==> config.mk <==
export PLATFORM = ihp-sg13g2
export DESIGN_NAME = usb_controller
export DESIGN_NICKNAME = d
export VERILOG_FILES = /design/src/rtl/usb_controller_pkg.sv /design/src/rtl/usb_input_sync.sv /design/src/rtl/usb_controller.sv
export SDC_FILE = /design/constraint.sdc
export NUM_CORES = 1
export LEC_CHECK = 0
export BUFFER_PORTS_ARGS = -buffer_cell sg13g2_buf_2
export CAP_MARGIN = 25
export CORE_MARGIN = 18
export CORE_UTILIZATION = 51
export DETAILED_ROUTE_END_ITERATION = 10
export MAX_ROUTING_LAYER = Metal4
export PLACE_DENSITY = 0.77
export SYNTH_ARGS = -nofsm -noshare
export SYNTH_HDL_FRONTEND = slang
export SYNTH_SLANG_ARGS = --single-unit
==> constraint.sdc <==
create_clock -name clk -period 3.1 [get_ports clk]
set_input_delay 0.155 -clock clk [delete_from_list [all_inputs] [get_ports clk]]
set_output_delay 0.155 -clock clk [all_outputs]
set_load 0.02 [all_outputs]
==> src/rtl/usb_controller_pkg.sv <==
// Shared types and constants for the USB FIFO host-link front end.
package usb_controller_pkg;

    typedef enum logic [4:0] {
        ST_IDLE      = 5'd0,
        ST_HDR_RD    = 5'd1,
        ST_HDR_REC   = 5'd2,
        ST_DAT_WAIT  = 5'd3,
        ST_DAT_RD    = 5'd4,
        ST_DAT_REC   = 5'd5,
        ST_ACK_WAIT  = 5'd6,
        ST_ACK_SETUP = 5'd7,
        ST_ACK_WR    = 5'd8,
        ST_ACK_HOLD  = 5'd9
    } state_e;

    localparam int FRAME_PAYLOAD_BYTES = 64;
    localparam int RD_LOW_CYCLES_DEF   = 4;
    localparam int RECOVER_CYCLES_DEF  = 4;
    localparam int WR_LOW_CYCLES_DEF   = 3;

    typedef struct packed {
        logic       hit;
        logic [1:0] idx;
    } panel_match_t;

    // Lowest-indexed switch nibble equal to the header panel ID wins.
    function automatic panel_match_t find_panel(input logic [3:0] id, input logic [15:0] sw);
        panel_match_t m;
        m = '0;
        for (int i = 3; i >= 0; i--) begin
            if (sw[4*i +: 4] == id) begin
                m.hit = 1'b1;
                m.idx = 2'(i);
            end
        end
        return m;
    endfunction

endpackage

==> src/rtl/usb_input_sync.sv <==
// Two-flop synchroniser for asynchronous inputs, with configurable width and reset value.
module usb_input_sync #(
    parameter int               WIDTH     = 1,
    parameter logic [WIDTH-1:0] RESET_VAL = '0
) (
    input  logic             clk_i,
    input  logic             rst_i,
    input  logic [WIDTH-1:0] d_i,
    output logic [WIDTH-1:0] q_o
);

    logic [WIDTH-1:0] meta_q;
    logic [WIDTH-1:0] sync_q;

    always_ff @(posedge clk_i or posedge rst_i) begin
        if (rst_i) begin
            meta_q <= RESET_VAL;
            sync_q <= RESET_VAL;
        end else begin
            meta_q <= d_i;
            sync_q <= meta_q;
        end
    end

    assign q_o = sync_q;

endmodule

==> src/rtl/usb_controller.sv <==
// FT245-style FIFO front end: reads 65-byte frames, emits 32-bit chunk writes,
// and echoes the header byte back as an acknowledge.
module usb_controller
    import usb_controller_pkg::*;
#(
    parameter int RD_LOW_CYCLES  = RD_LOW_CYCLES_DEF,
    parameter int RECOVER_CYCLES = RECOVER_CYCLES_DEF,
    parameter int WR_LOW_CYCLES  = WR_LOW_CYCLES_DEF
) (
    input  logic        clk,
    input  logic        reset,
    input  logic [15:0] panel_switches_raw,
    input  logic        rxf_n_raw,
    input  logic        txe_n_raw,
    input  logic [7:0]  data_bus_in_raw,
    output logic [7:0]  data_bus_out,
    output logic        rd_n,
    output logic        wr_n,
    output logic        data_out_enable,
    output logic [31:0] chunk_data,
    output logic [3:0]  chunk_addr,
    output logic        chunk_write_enable,
    output logic [3:0]  row_addr,
    output logic [1:0]  panel_addr,
    output logic [4:0]  state_out
);

    localparam logic [7:0] RD_LOAD  = 8'(RD_LOW_CYCLES - 1);
    localparam logic [7:0] REC_LOAD = 8'(RECOVER_CYCLES - 1);
    localparam logic [7:0] WR_LOAD  = 8'(WR_LOW_CYCLES - 1);
    localparam logic [6:0] LAST_BYTE = 7'(FRAME_PAYLOAD_BYTES);

    logic        rxf_n_s, txe_n_s;
    logic [15:0] sw_s;

    state_e      state_q, state_d;
    logic [7:0]  cnt_q, cnt_d;
    logic [7:0]  data_q;
    logic [7:0]  hdr_q, hdr_d;
    logic [6:0]  byte_cnt_q, byte_cnt_d;
    logic [31:0] sh_q, sh_d;
    logic        accept_q, accept_d;
    logic [31:0] chunk_data_q, chunk_data_d;
    logic [3:0]  chunk_addr_q, chunk_addr_d;
    logic        cwe_q, cwe_d;
    logic [3:0]  row_q, row_d;
    logic [1:0]  panel_q, panel_d;
    logic [7:0]  dbo_q, dbo_d;
    logic        doe_q, doe_d;
    logic        rd_n_q, rd_n_d;
    logic        wr_n_q, wr_n_d;
    panel_match_t match;

    usb_input_sync #(.WIDTH(1), .RESET_VAL(1'b1)) u_sync_rxf (
        .clk_i(clk), .rst_i(reset), .d_i(rxf_n_raw), .q_o(rxf_n_s)
    );
    usb_input_sync #(.WIDTH(1), .RESET_VAL(1'b1)) u_sync_txe (
        .clk_i(clk), .rst_i(reset), .d_i(txe_n_raw), .q_o(txe_n_s)
    );
    usb_input_sync #(.WIDTH(16), .RESET_VAL(16'h0000)) u_sync_sw (
        .clk_i(clk), .rst_i(reset), .d_i(panel_switches_raw), .q_o(sw_s)
    );

    assign match = find_panel(hdr_q[7:4], sw_s);

    always_comb begin
        state_d      = state_q;
        cnt_d        = cnt_q;
        hdr_d        = hdr_q;
        byte_cnt_d   = byte_cnt_q;
        sh_d         = sh_q;
        accept_d     = accept_q;
        chunk_data_d = chunk_data_q;
        chunk_addr_d = chunk_addr_q;
        cwe_d        = 1'b0;
        row_d        = row_q;
        panel_d      = panel_q;
        dbo_d        = dbo_q;
        doe_d        = doe_q;

        case (state_q)
            ST_IDLE: begin
                byte_cnt_d = '0;
                if (!rxf_n_s) begin
                    state_d = ST_HDR_RD;
                    cnt_d   = RD_LOAD;
                end
            end
            ST_HDR_RD: begin
                if (cnt_q == 8'd0) begin
                    hdr_d   = data_q;
                    state_d = ST_HDR_REC;
                    cnt_d   = REC_LOAD;
                end else begin
                    cnt_d = cnt_q - 8'd1;
                end
            end
            ST_HDR_REC: begin
                if (cnt_q == REC_LOAD) begin
                    row_d    = hdr_q[3:0];
                    accept_d = match.hit;
                    if (match.hit) panel_d = match.idx;
                end
                if (cnt_q == 8'd0) state_d = ST_DAT_WAIT;
                else               cnt_d   = cnt_q - 8'd1;
            end
            ST_DAT_WAIT: begin
                if (!rxf_n_s) begin
                    state_d = ST_DAT_RD;
                    cnt_d   = RD_LOAD;
                end
            end
            ST_DAT_RD: begin
                if (cnt_q == 8'd0) begin
                    sh_d       = {sh_q[23:0], data_q};
                    byte_cnt_d = byte_cnt_q + 7'd1;
                    state_d    = ST_DAT_REC;
                    cnt_d      = REC_LOAD;
                end else begin
                    cnt_d = cnt_q - 8'd1;
                end
            end
            ST_DAT_REC: begin
                // byte_cnt_q counts bytes received, so a multiple of four closes a chunk
                if (cnt_q == REC_LOAD && accept_q && byte_cnt_q[1:0] == 2'd0) begin
                    cwe_d        = 1'b1;
                    chunk_data_d = sh_q;
                    chunk_addr_d = byte_cnt_q[5:2] - 4'd1;
                end
                if (cnt_q == 8'd0) state_d = (byte_cnt_q == LAST_BYTE) ? ST_ACK_WAIT : ST_DAT_WAIT;
                else               cnt_d   = cnt_q - 8'd1;
            end
            ST_ACK_WAIT: begin
                if (!txe_n_s) begin
                    dbo_d   = hdr_q;
                    doe_d   = 1'b1;
                    state_d = ST_ACK_SETUP;
                end
            end
            ST_ACK_SETUP: begin
                state_d = ST_ACK_WR;
                cnt_d   = WR_LOAD;
            end
            ST_ACK_WR: begin
                if (cnt_q == 8'd0) begin
                    state_d = ST_ACK_HOLD;
                    cnt_d   = REC_LOAD;
                end else begin
                    cnt_d = cnt_q - 8'd1;
                end
            end
            ST_ACK_HOLD: begin
                doe_d = 1'b0;
                if (cnt_q == 8'd0) state_d = ST_IDLE;
                else               cnt_d   = cnt_q - 8'd1;
            end
            default: state_d = ST_IDLE;
        endcase

        rd_n_d = !(state_d == ST_HDR_RD || state_d == ST_DAT_RD);
        wr_n_d = (state_d != ST_ACK_WR);
    end

    always_ff @(posedge clk or posedge reset) begin
        if (reset) begin
            state_q      <= ST_IDLE;
            cnt_q        <= '0;
            data_q       <= '0;
            hdr_q        <= '0;
            byte_cnt_q   <= '0;
            sh_q         <= '0;
            accept_q     <= 1'b0;
            chunk_data_q <= '0;
            chunk_addr_q <= '0;
            cwe_q        <= 1'b0;
            row_q        <= '0;
            panel_q      <= '0;
            dbo_q        <= '0;
            doe_q        <= 1'b0;
            rd_n_q       <= 1'b1;
            wr_n_q       <= 1'b1;
        end else begin
            state_q      <= state_d;
            cnt_q        <= cnt_d;
            data_q       <= data_bus_in_raw;
            hdr_q        <= hdr_d;
            byte_cnt_q   <= byte_cnt_d;
            sh_q         <= sh_d;
            accept_q     <= accept_d;
            chunk_data_q <= chunk_data_d;
            chunk_addr_q <= chunk_addr_d;
            cwe_q        <= cwe_d;
            row_q        <= row_d;
            panel_q      <= panel_d;
            dbo_q        <= dbo_d;
            doe_q        <= doe_d;
            rd_n_q       <= rd_n_d;
            wr_n_q       <= wr_n_d;
        end
    end

    assign data_bus_out       = dbo_q;
    assign rd_n               = rd_n_q;
    assign wr_n               = wr_n_q;
    assign data_out_enable    = doe_q;
    assign chunk_data         = chunk_data_q;
    assign chunk_addr         = chunk_addr_q;
    assign chunk_write_enable = cwe_q;
    assign row_addr           = row_q;
    assign panel_addr         = panel_q;
    assign state_out          = state_q;

endmodule

==> impl_results.md, run 1 <==
- Hold_buf cts: 26
- Layout cell share with drive strength beyond 1: 0.207
- IO Pins: 87
- Syn_area_per_cell: approximately 24 um^2
- Initial antenna violation count: 0
- Area delta synth->final: 23.2%
- Setup CP Type: reg2reg
- Post-cts sizing count: 0
- Pwr per Cell Area: ~440 nW/um^2
- Synth unique cells: 32
- Via density: 6.35
- Die width: around 190 um
- Pins over their fanout limit: 1
- WL Metal3: approximately 8200 um
- GPL Wtd Cong: approximately 0.63
- HPWL after DPL: approximately 14,000 um
- Overall power: roughly 6300 uW
- Largest vdd supply drop: 4710 uV
- RSZ-0062 raised after global routing: no
- ANT nets after route: 0
- Type of origin of the critical path: flip-flop
- Initial DRC Count: between 200 and 300
- Clock sink total: about 160
- Die span in y: between 150 and 200 um
- CP dominant cell by count: buf_1
- Required @ worst endpoint: about 3400 ps
- Slew HR: 0.760
- Worst-case clock buffer depth: 3
- Setup TNS: 0 ps
- Most frequent cells in the layout: dfrbpq_1 (158), mux2_1 (89), buf_2 (85), buf_1 (45), buf_8 (33)
- Initial Util: 0.525
- Final std cells w/o fill: ~660
- Clock slew seen by the registers of the worst setup and hold paths: around 20 ps
- Tapcell Cnt: 0
- Synth warn: 1
- Slowest cell on crit path: nand3_1
- Crit path time final: around 2000 ps
- Final Setup Violations: 0
- Hold Vio Cnt, Final: 0
- DRT Metal2 WL: approximately 9900 um
- Crit end category: flip-flop
- Largest net degree at the start of global routing: 17
- Routed WL: between 15,000 and 20,000 um
- Via count: ~4,200
- Dpl cells: 584
- Max Cap Viol: 0
- Setup Fix Bufs, Post-CTS: 0
- Net Count, Synth: approximately 520
- Vias in the first global route: about 4,400
- H-tree depth: 5
- Crit-path cells: or4_1 -> nor2_1 -> nand3_1 -> buf_1 -> buf_1 -> mux2_1
- Max Clock Skew: a little under 7 ps
- Nets: about 690
- Synth Instances: approximately 490
- CP max stage delay: roughly 470 ps
- Failing checks: max-fanout violations
- Register area share after synthesis: 0.664
- Root buf cell: buf_8
- Row count: 39
- Hold Crit Class: in2async
- First-pass GRT wire length: about 30,000 um
- CTS tree: done
- Leak: 0.622 uW
- Most common cell after layout, fill and taps aside: dfrbpq_1
- IO Port Bufs: 85
- Pins over their slew limit: 0
- DRC: 0
- Detailed Routing Iterations Pass 1: 5
- Critical Path AT: 2230 ps
- Outcome: finished with violations
- Maximum clock frequency: 505 MHz
- Fin crit share: 0.639
- CP max FO: 8
- Worst-Skew Late Latency: around 360 ps
- GRT Overall Usage: 0.101
- R2R depth: 6
- Routed length per instance: between 20 and 30 um
- Die area: between 30,000 and 40,000 um^2
- Yosys reg bits: between 150 and 200
- Slew @ Worst Pin: 601 ps
- Core Box Area: between 20,000 and 25,000 um^2
- Fill count: approximately 950
- Synthesized cell area: 11,700 um^2
- Gr ovfl total: 0
- DR WL Metal4: about 700 um
- Ant diodes: 0
- Total CTS buffers: between 40 and 50
[final timing paths]
kind / startpoint / end / slack [ps]
max reg2reg: cnt_q[2] / sh_q[22] / 1120
min in group clk: u_sync_sw.meta_q[7] / u_sync_sw.q_o[7] / 190
min: reset / u_sync_sw.meta_q[12] / 60
max: cnt_q[2] / sh_q[22] / 1120
max in group asynchronous: reset / sh_q[20] / 2050
min reg2reg: u_sync_sw.meta_q[7] / u_sync_sw.q_o[7] / 190
[stage by stage]
stage	hold slack (ps)	area (um^2)	util	worst slack [ps]
6_report	61.4	14400	0.647	1120
3_5_place_dp	185	12400	0.559	1140
4_1_cts	50.4	14400	0.647	1140
5_1_grt	53.1	14400	0.647	952
2_1_floorplan	184	11700	-	47.5
3_3_place_gp	184	12400	0.559	1270
[state kept, by name, summed over array words and instances (netlist names), 2 cells and up]
| signal | count |
|---|---|
| data_bus_out | 8 |
| hdr_q | 8 |
| panel_addr | 2 |
| sh_q | 32 |
| chunk_addr | 4 |
| u_sync_sw.meta_q | 16 |
| cnt_q | 8 |
| data_q | 8 |
| u_sync_sw.q_o | 16 |
| row_addr | 4 |
| byte_cnt_q | 7 |
| chunk_data | 32 |
| state_out | 4 |
[routing by layer]
metal / GRT usage / share of wire / vias to the layer above
Metal5: - / 0 / -
Metal3: 0.113 / 0.44 / 127
Metal4: 0.00290 / 0.037 / 0
Metal2: 0.182 / 0.53 / 1899
Metal1: - / - / 2172
[cells in the mapped netlist]
cell	count	area, um^2
dfrbpq_1	158	7740
mux2_1	89	1610
o21ai_1	25	227
inv_1	24	131
buf_1	23	167
nand2_1	21	152
nor2_1	21	152
xnor2_1	18	261
a21oi_1	15	136
nand4_1	15	163
nand3_1	14	127
nor2b_1	8	72.6
a221oi_1	6	87.1
and3_1	5	63.5
buf_2	5	45.4
buf_8	5	118
nor3_1	5	45.4
nor4_1	5	54.4
a22oi_1	4	43.4
and2_1	4	36.3
a21o_1	3	38.1
or3_1	3	38.1
or2_1	2	18.1
and4_1	1	14.5
nand2b_1	1	9.07
nand3b_1	1	12.7
nor3_2	1	16.3
nor4_2	1	21.8
or4_1	1	14.5
or4_2	1	16.3
tielo	1	7.26
xor2_1	1	14.5
[final cells by class]
type	instances	area (um^2)	area share
Clock inverter	2	10.9	0.000758
Tie cell	1	7.26	0.000505
Sequential cell	158	7740	0.539
Timing Repair Buffer	156	1520	0.106
Clock buffer	49	1500	0.105
Multi-Input combinational cell	271	3450	0.240
Inverter	24	131	0.00909
[cell families (layout without fill, tap and decap cells)]
group,Yosys count,after routing,synth area share
buffers and inverters,57,231,0.0395
XOR/XNOR,19,19,0.0237
AND/OR/NAND/NOR,110,110,0.0882
other,1,1,0.000622
AO/OA/AOI/OAI,53,53,0.0456
flip-flops,158,158,0.664
multiplexers,89,89,0.139
[report_power, final]
part           switching, uW  internal [uW]  total (uW)
Combinational            491            373         864
Clock                    648           1530        2180
Sequential               166           3120        3280
Total                   1300           5020        6320
[worst max-delay path, delay by kind of cell (launching register included)]
family                 cells  cell delay (ps)
and+or+nand+nor            3             1090
muxes                      1              170
DFF                        1              200
buffers and inverters      2              400
No activity file was read; power rests on OpenSTA's default activity.
==> run 2: changes to the inputs <==
clock period = 1.8 ns   (was 3.1 ns; I/O delays follow)
==> run 2 against run 1 <==
Net effect: the run still ends with max-fanout violations unresolved; cell count increased by 1.7%; sequential share of layout area decreased by 0.39 points; non-clock buffer count increased by 11; routed wire length shrank 0.13%; worst hold slack better by 120 ps; combinational power increased by 71%; critical endpoint is now chunk_addr[0]; highest routed layer unchanged.
==> impl_results.md, run 2 (same netlist as run 1, synthesis figures left out) <==
- Fill count: roughly 940
- IO Pins: between 80 and 90
- HPWL after DPL: 13,400 um
- Final design area excluding fillers: between 10,000 and 15,000 um^2
- Clock sink total: 158
- DRT Metal2 WL: a little over 10,000 um
- RSZ-0062 raised after global routing: no
- Row count: 39
- DRC: 0
- Largest net degree at the start of global routing: 17
- Most common cell after layout, fill and taps aside: dfrbpq_1
- Final std cells w/o fill: about 670
- ANT nets after route: 0
- Dpl cells: 594
- Pins over their slew limit: 0
- Max Clock Skew: roughly 5.2 ps
- Die width: 187 um
- Setup TNS: 0 ps
- Core Box Area: about 22,000 um^2
- Pwr per Cell Area: approximately 750 nW/um^2
- Max Cap Viol: 0
- Root buf cell: buf_8
- Initial Util: 0.525
- Final Setup Violations: 0
- Metal2 global-route usage: 0.188
- R2R depth: 6
- Via count: 4,105
- Die span in y: roughly 190 um
- Crit end category: flip-flop
- Routed WL: 18,800 um
- Post-cts sizing count: 0
- Setup Fix Bufs, Post-CTS: 0
- Metal3 track demand over resource: 0.111
- Critical Path AT: around 1800 ps
- Pins over their fanout limit: 1
- Failing checks: max-fanout violations
- Hold Path Stages: 2
- Most Crowded Layer GR: Metal2
- Hold Vio Cnt, Final: 0
- Ant diodes: 0
- Nets: 700
- Slew HR: 0.853
- Die area: 35,000 um^2
- Fin crit share: 0.847
- Tapcell Cnt: 0
- Leak: 0.618 uW
- Clock slew seen by the registers of the worst setup and hold paths: approximately 30 ps
- Crit path time final: roughly 1500 ps
- Hold Crit Class: in2reg
- Overall power: 10,900 uW
- GRT Overall Usage: 0.100
- WL Metal3: between 8000 and 9000 um
- Via density: a little over 6
- Outcome: finished with violations
- Metal4 Resource Use GR: 0
- Worst-Skew Late Latency: about 360 ps
- Layout cell share with drive strength beyond 1: 0.216
- CP max FO: 8
- Area delta synth->final: 24.1%
- Required @ worst endpoint: 2040 ps
- GPL Wtd Cong: 0.628
- First-pass GRT wire length: between 20,000 and 30,000 um
- DR WL Metal4: roughly 550 um
- Initial antenna violation count: 0
- Gr ovfl total: 0
- Type of origin of the critical path: flip-flop
- Initial DRC Count: between 300 and 400
- Setup CP Type: reg2reg
- Maximum clock frequency: 656 MHz
- Total CTS buffers: roughly 50
- Slew @ Worst Pin: ~370 ps
- Most frequent cells in the layout: dfrbpq_1 (158), buf_2 (92), mux2_1 (89), buf_1 (48), buf_8 (33)
- Routed length per instance: about 28 um
- Worst-case clock buffer depth: 3
- H-tree depth: 5
- Post-layout util: 0.651
- Largest vdd supply drop: slightly above 9000 uV
- Detailed Routing Iterations Pass 1: 4
- IO Port Bufs: 85
- CTS tree: done
- Placed cell area: around 13,000 um^2
- Vias in the first global route: ~4,400
==> run 2: repair_timing <==
action,4_1_cts,5_1_grt
hold endpoints to repair,26,1
endpoints found under the setup margin,0,0
hold buffers,26,1
==> run 2: power breakdown <==
group	internal (uW)	switching, uW
combinational	656	824
sequential	5370	282
clock	2630	1130
==> run 2: critical path: stages, from the launching register on <==
cell and delay [ps]:
dfrbpq_1 220, nor4_2 180, nand4_1 220, nor3_2 340, buf_1 240, buf_1 130
a21oi_1 70
==> run 2: final timing paths <==
check | from | slack, ps | endpoint
hold reg to reg | u_sync_sw.meta_q[3] | 190 | u_sync_sw.q_o[3]
setup / recovery | cnt_q[4] | 280 | chunk_addr[0]
setup reg to reg | cnt_q[4] | 280 | chunk_addr[0]
hold / removal | panel_switches_raw[10] | 190 | u_sync_sw.meta_q[10]
min in group asynchronous | reset | 390 | byte_cnt_q[6]
max in group asynchronous | reset | 750 | data_bus_out[5]
==> run 2: area by class of cell <==
cell class | instances | area, um^2 | area share
clock inverter | 2 | 10.9 | 0.000752
inverter | 24 | 132 | 0.00915
clock buffer | 49 | 1500 | 0.104
timing repair buffer | 167 | 1620 | 0.112
sequential | 158 | 7740 | 0.535
tie | 1 | 7.26 | 0.000502
multi-input combinational | 271 | 3450 | 0.238
==> run 2: routing by layer <==
layer	vias up	share of wire
Metal1	2194	-
Metal2	1808	0.54
Metal3	103	0.43
Metal4	0	0.029
Metal5	-	0
==> run 2: through the flow <==
| stage | worst slack [ps] | hold WS (ps) |
|---|---|---|
| detailed placement | 275 | 181 |
| global route | 136 | 156 |
| finish | 276 | 186 |
| CTS | 268 | 0.575 |
| global placement | 369 | 181 |
| floorplan | 131 | 122 |
==> run 3: changes to the inputs <==
ABC_AREA = 1   (was default)
CORE_UTILIZATION = 57   (was 51)
PLACE_DENSITY = 0.82   (was 0.77)
clock period = 1.5 ns   (was 1.8 ns; I/O delays follow)
==> run 3 against run 2 <==
Net effect: the flow still finishes with violations (max-fanout violations); combinational power is 51% higher; area after synthesis increased by 1.0%; fmax increased by 9.9%; first-iteration DRC count shrank 19%; synthesized cell count up 25%; global-route usage rose by 1.9 points; routed wire length grew 5.7%; power grew 28%; clock skew is 3.0 ps higher; via count increased by 13%; die area shrank 7.8%; count of clock-buffer cells in the layout unchanged.
==> impl_results.md, run 3 <==
- Setup TNS: 0 ps
- Initial DRC Count: approximately 300
- Maximum clock frequency: just over 700 MHz
- Via count: 4,643
- Detailed Routing Iterations Pass 1: 4
- Final std cells w/o fill: between 700 and 800
- HPWL after DPL: approximately 14,000 um
- Largest vdd supply drop: roughly 12,000 uV
- Layout cell share with drive strength beyond 1: 0.211
- Gr ovfl total: 0
- Pre-CTS setup slack: between 200 and 250 ps
- Setup CP Type: reg2reg
- Nets: between 800 and 900
- Die width: ~180 um
- Core Box Area: approximately 20,000 um^2
- Most common cell after layout, fill and taps aside: dfrbpq_1
- Most frequent cells in the layout: dfrbpq_1 (158), nand2_1 (130), buf_2 (88), o21ai_1 (76), inv_1 (70)
- Final WS setup: roughly 110 ps
- GRT Overall Usage: 0.120
- Pwr per Cell Area: slightly below 1000 nW/um^2
- Die span in y: around 180 um
- Slew @ Worst Pin: about 260 ps
- Crit path time final: 1390 ps
- Synth unique cells: 30
- Synthesized cell area: roughly 12,000 um^2
- Register area share after synthesis: 0.657
- Max Clock Skew: ~8.3 ps
- Clock sink total: roughly 160
- Routed length per instance: approximately 25 um
- Net Count, Synth: approximately 640
- Largest net degree at the start of global routing: 17
- Pins over their fanout limit: 1
- Via density: 5.83
- Yosys top cell by area: dfrbpq_1
- Failing checks: max-fanout violations
- Synth top area share: 0.657
- Initial Util: 0.587
- Pins over their slew limit: 0
- GPL Wtd Cong: 0.621
- R2R depth: 6
- Outcome: finished with violations
- Type of origin of the critical path: flip-flop
- H-tree depth: 5
- ANT nets after route: 0
- Row count: 37
- Setup Fix Bufs, Post-CTS: 0
- Synth warn: 1
- Initial antenna violation count: 0
- Ant diodes: 0
- Crit end category: flip-flop
- IO Port Bufs: 85
- Fill count: about 770
- Syn_area_per_cell: between 15 and 20 um^2
- Worst-Skew Late Latency: approximately 370 ps
- Critical Path AT: 1600 ps
- Fin crit share: 0.924
- Area delta synth->final: 22.8%
- First-pass GRT wire length: between 30,000 and 40,000 um
- Area contributors post-synth: dfrbpq_1 (66%), nand2_1 (8.0%), o21ai_1 (5.9%)
- CP max FO: 8
- Hold Vio Cnt, Final: 0
- IO Pins: 87
- Slew HR: 0.896
- Root buf cell: buf_8
- Worst-case clock buffer depth: 3
- Vias in the first global route: between 4,000 and 5,000
- Required @ worst endpoint: around 1700 ps
- Tapcell Cnt: 0
- Reg-to-reg critical path startpoint: cnt_q[0]
- Most Crowded Layer GR: Metal2
- Dpl cells: 720
- R2R Path End: hdr_q[6]
- Ys flop type: dfrbpq_1
- CTS tree: done
- Metal3 track demand over resource: 0.112
- Max Cap Viol: 0
- Hold_buf cts: 26
- WHS: 29.6 ps
- Routed WL: between 15,000 and 20,000 um
- Die area: 32,300 um^2
- Final Setup Violations: 0
- DRC: 0
- RSZ-0062 raised after global routing: no
- Commonest cells post-synth: dfrbpq_1 (158), nand2_1 (130), o21ai_1 (76)
- Post-cts sizing count: 0
- Total CTS buffers: 49
- Cell with the most instances after synthesis: dfrbpq_1
- Hold Crit Class: in2async
- Metal2 global-route usage: 0.248
- Leak: a little under 0.5 uW
- Clock slew seen by the registers of the worst setup and hold paths: around 30 ps
- Worst R2R Setup Slack: around 110 ps
- Yosys reg bits: around 160
- Synth Instances: 609
- Metal4 Resource Use GR: 0.00112
## run 3: changes by cell type after synthesis, sizes merged, moves of 8 or more
cell,delta
xor2,+8
nor2,+19
mux2,-77
inv,+48
nand4,-14
o21ai,+51
nand2b,+8
nand2,+120
## run 3: cell type report
| type | count | area, um^2 | share of cell area |
|---|---|---|---|
| Clock buffer | 49 | 1500 | 0.104 |
| Timing Repair Buffer | 165 | 1610 | 0.111 |
| Inverter | 72 | 403 | 0.0278 |
| Clock inverter | 2 | 10.9 | 0.000752 |
| Multi-Input combinational cell | 350 | 3200 | 0.221 |
| Sequential cell | 158 | 7740 | 0.535 |
| Tie cell | 1 | 7.26 | 0.000502 |
## run 3: through the flow
stage | utilization | total power [uW] | cell area (um^2)
after detailed placement | 0.624 | 9310 | 12500
after global placement | 0.624 | 9190 | 12500
after floorplan | - | 8820 | 11800
final | 0.721 | 13900 | 14500
after CTS | 0.721 | 14000 | 14500
after global routing | 0.721 | 14500 | 14500
## run 3: worst max-delay path, cell delays in order, from the launching register on
cell      delay [ps]
dfrbpq_1         210
nor2_2           120
nand2_2          120
nor2_2           140
nand2b_1         260
buf_1            210
o21ai_1          170
## run 3: cells by family (layout without fill, tap and decap cells)
group / count (synthesis) / count (layout) / synth area share
compound gates: 96 / 96 / 0.0756
other cells: 1 / 1 / 0.000616
simple gates: 221 / 221 / 0.152
xor+xnor: 21 / 21 / 0.0259
flops: 158 / 158 / 0.657
buf+inv: 100 / 288 / 0.0708
mux: 12 / 12 / 0.0185
## run 3: where the power goes
group          internal (uW)  switching [uW]
Sequential              6770             365
Combinational            857            1390
Clock                   3160            1390
## run 3: metal layers
layer   vias to the layer above  routed length, um  share of wire
Metal1                     2429                  -              -
Metal5                        -                  0              0
Metal4                        0                601          0.030
Metal3                       96               7310           0.37
Metal2                     2118              11900           0.60
## run 3: how the worst max path moves through the flow
stage / from / slack, ps / to / cells after the start
global placement: state_out[0] / 270 / chunk_data[26] / 7
detailed placement: cnt_q[2] / 210 / hdr_q[4] / 6
global route: cnt_q[2] / 20 / hdr_q[6] / 6
finish: cnt_q[0] / 110 / hdr_q[6] / 6
CTS: cnt_q[0] / 110 / hdr_q[6] / 6
floorplan: state_out[0] / 410 / cnt_q[6] / 11
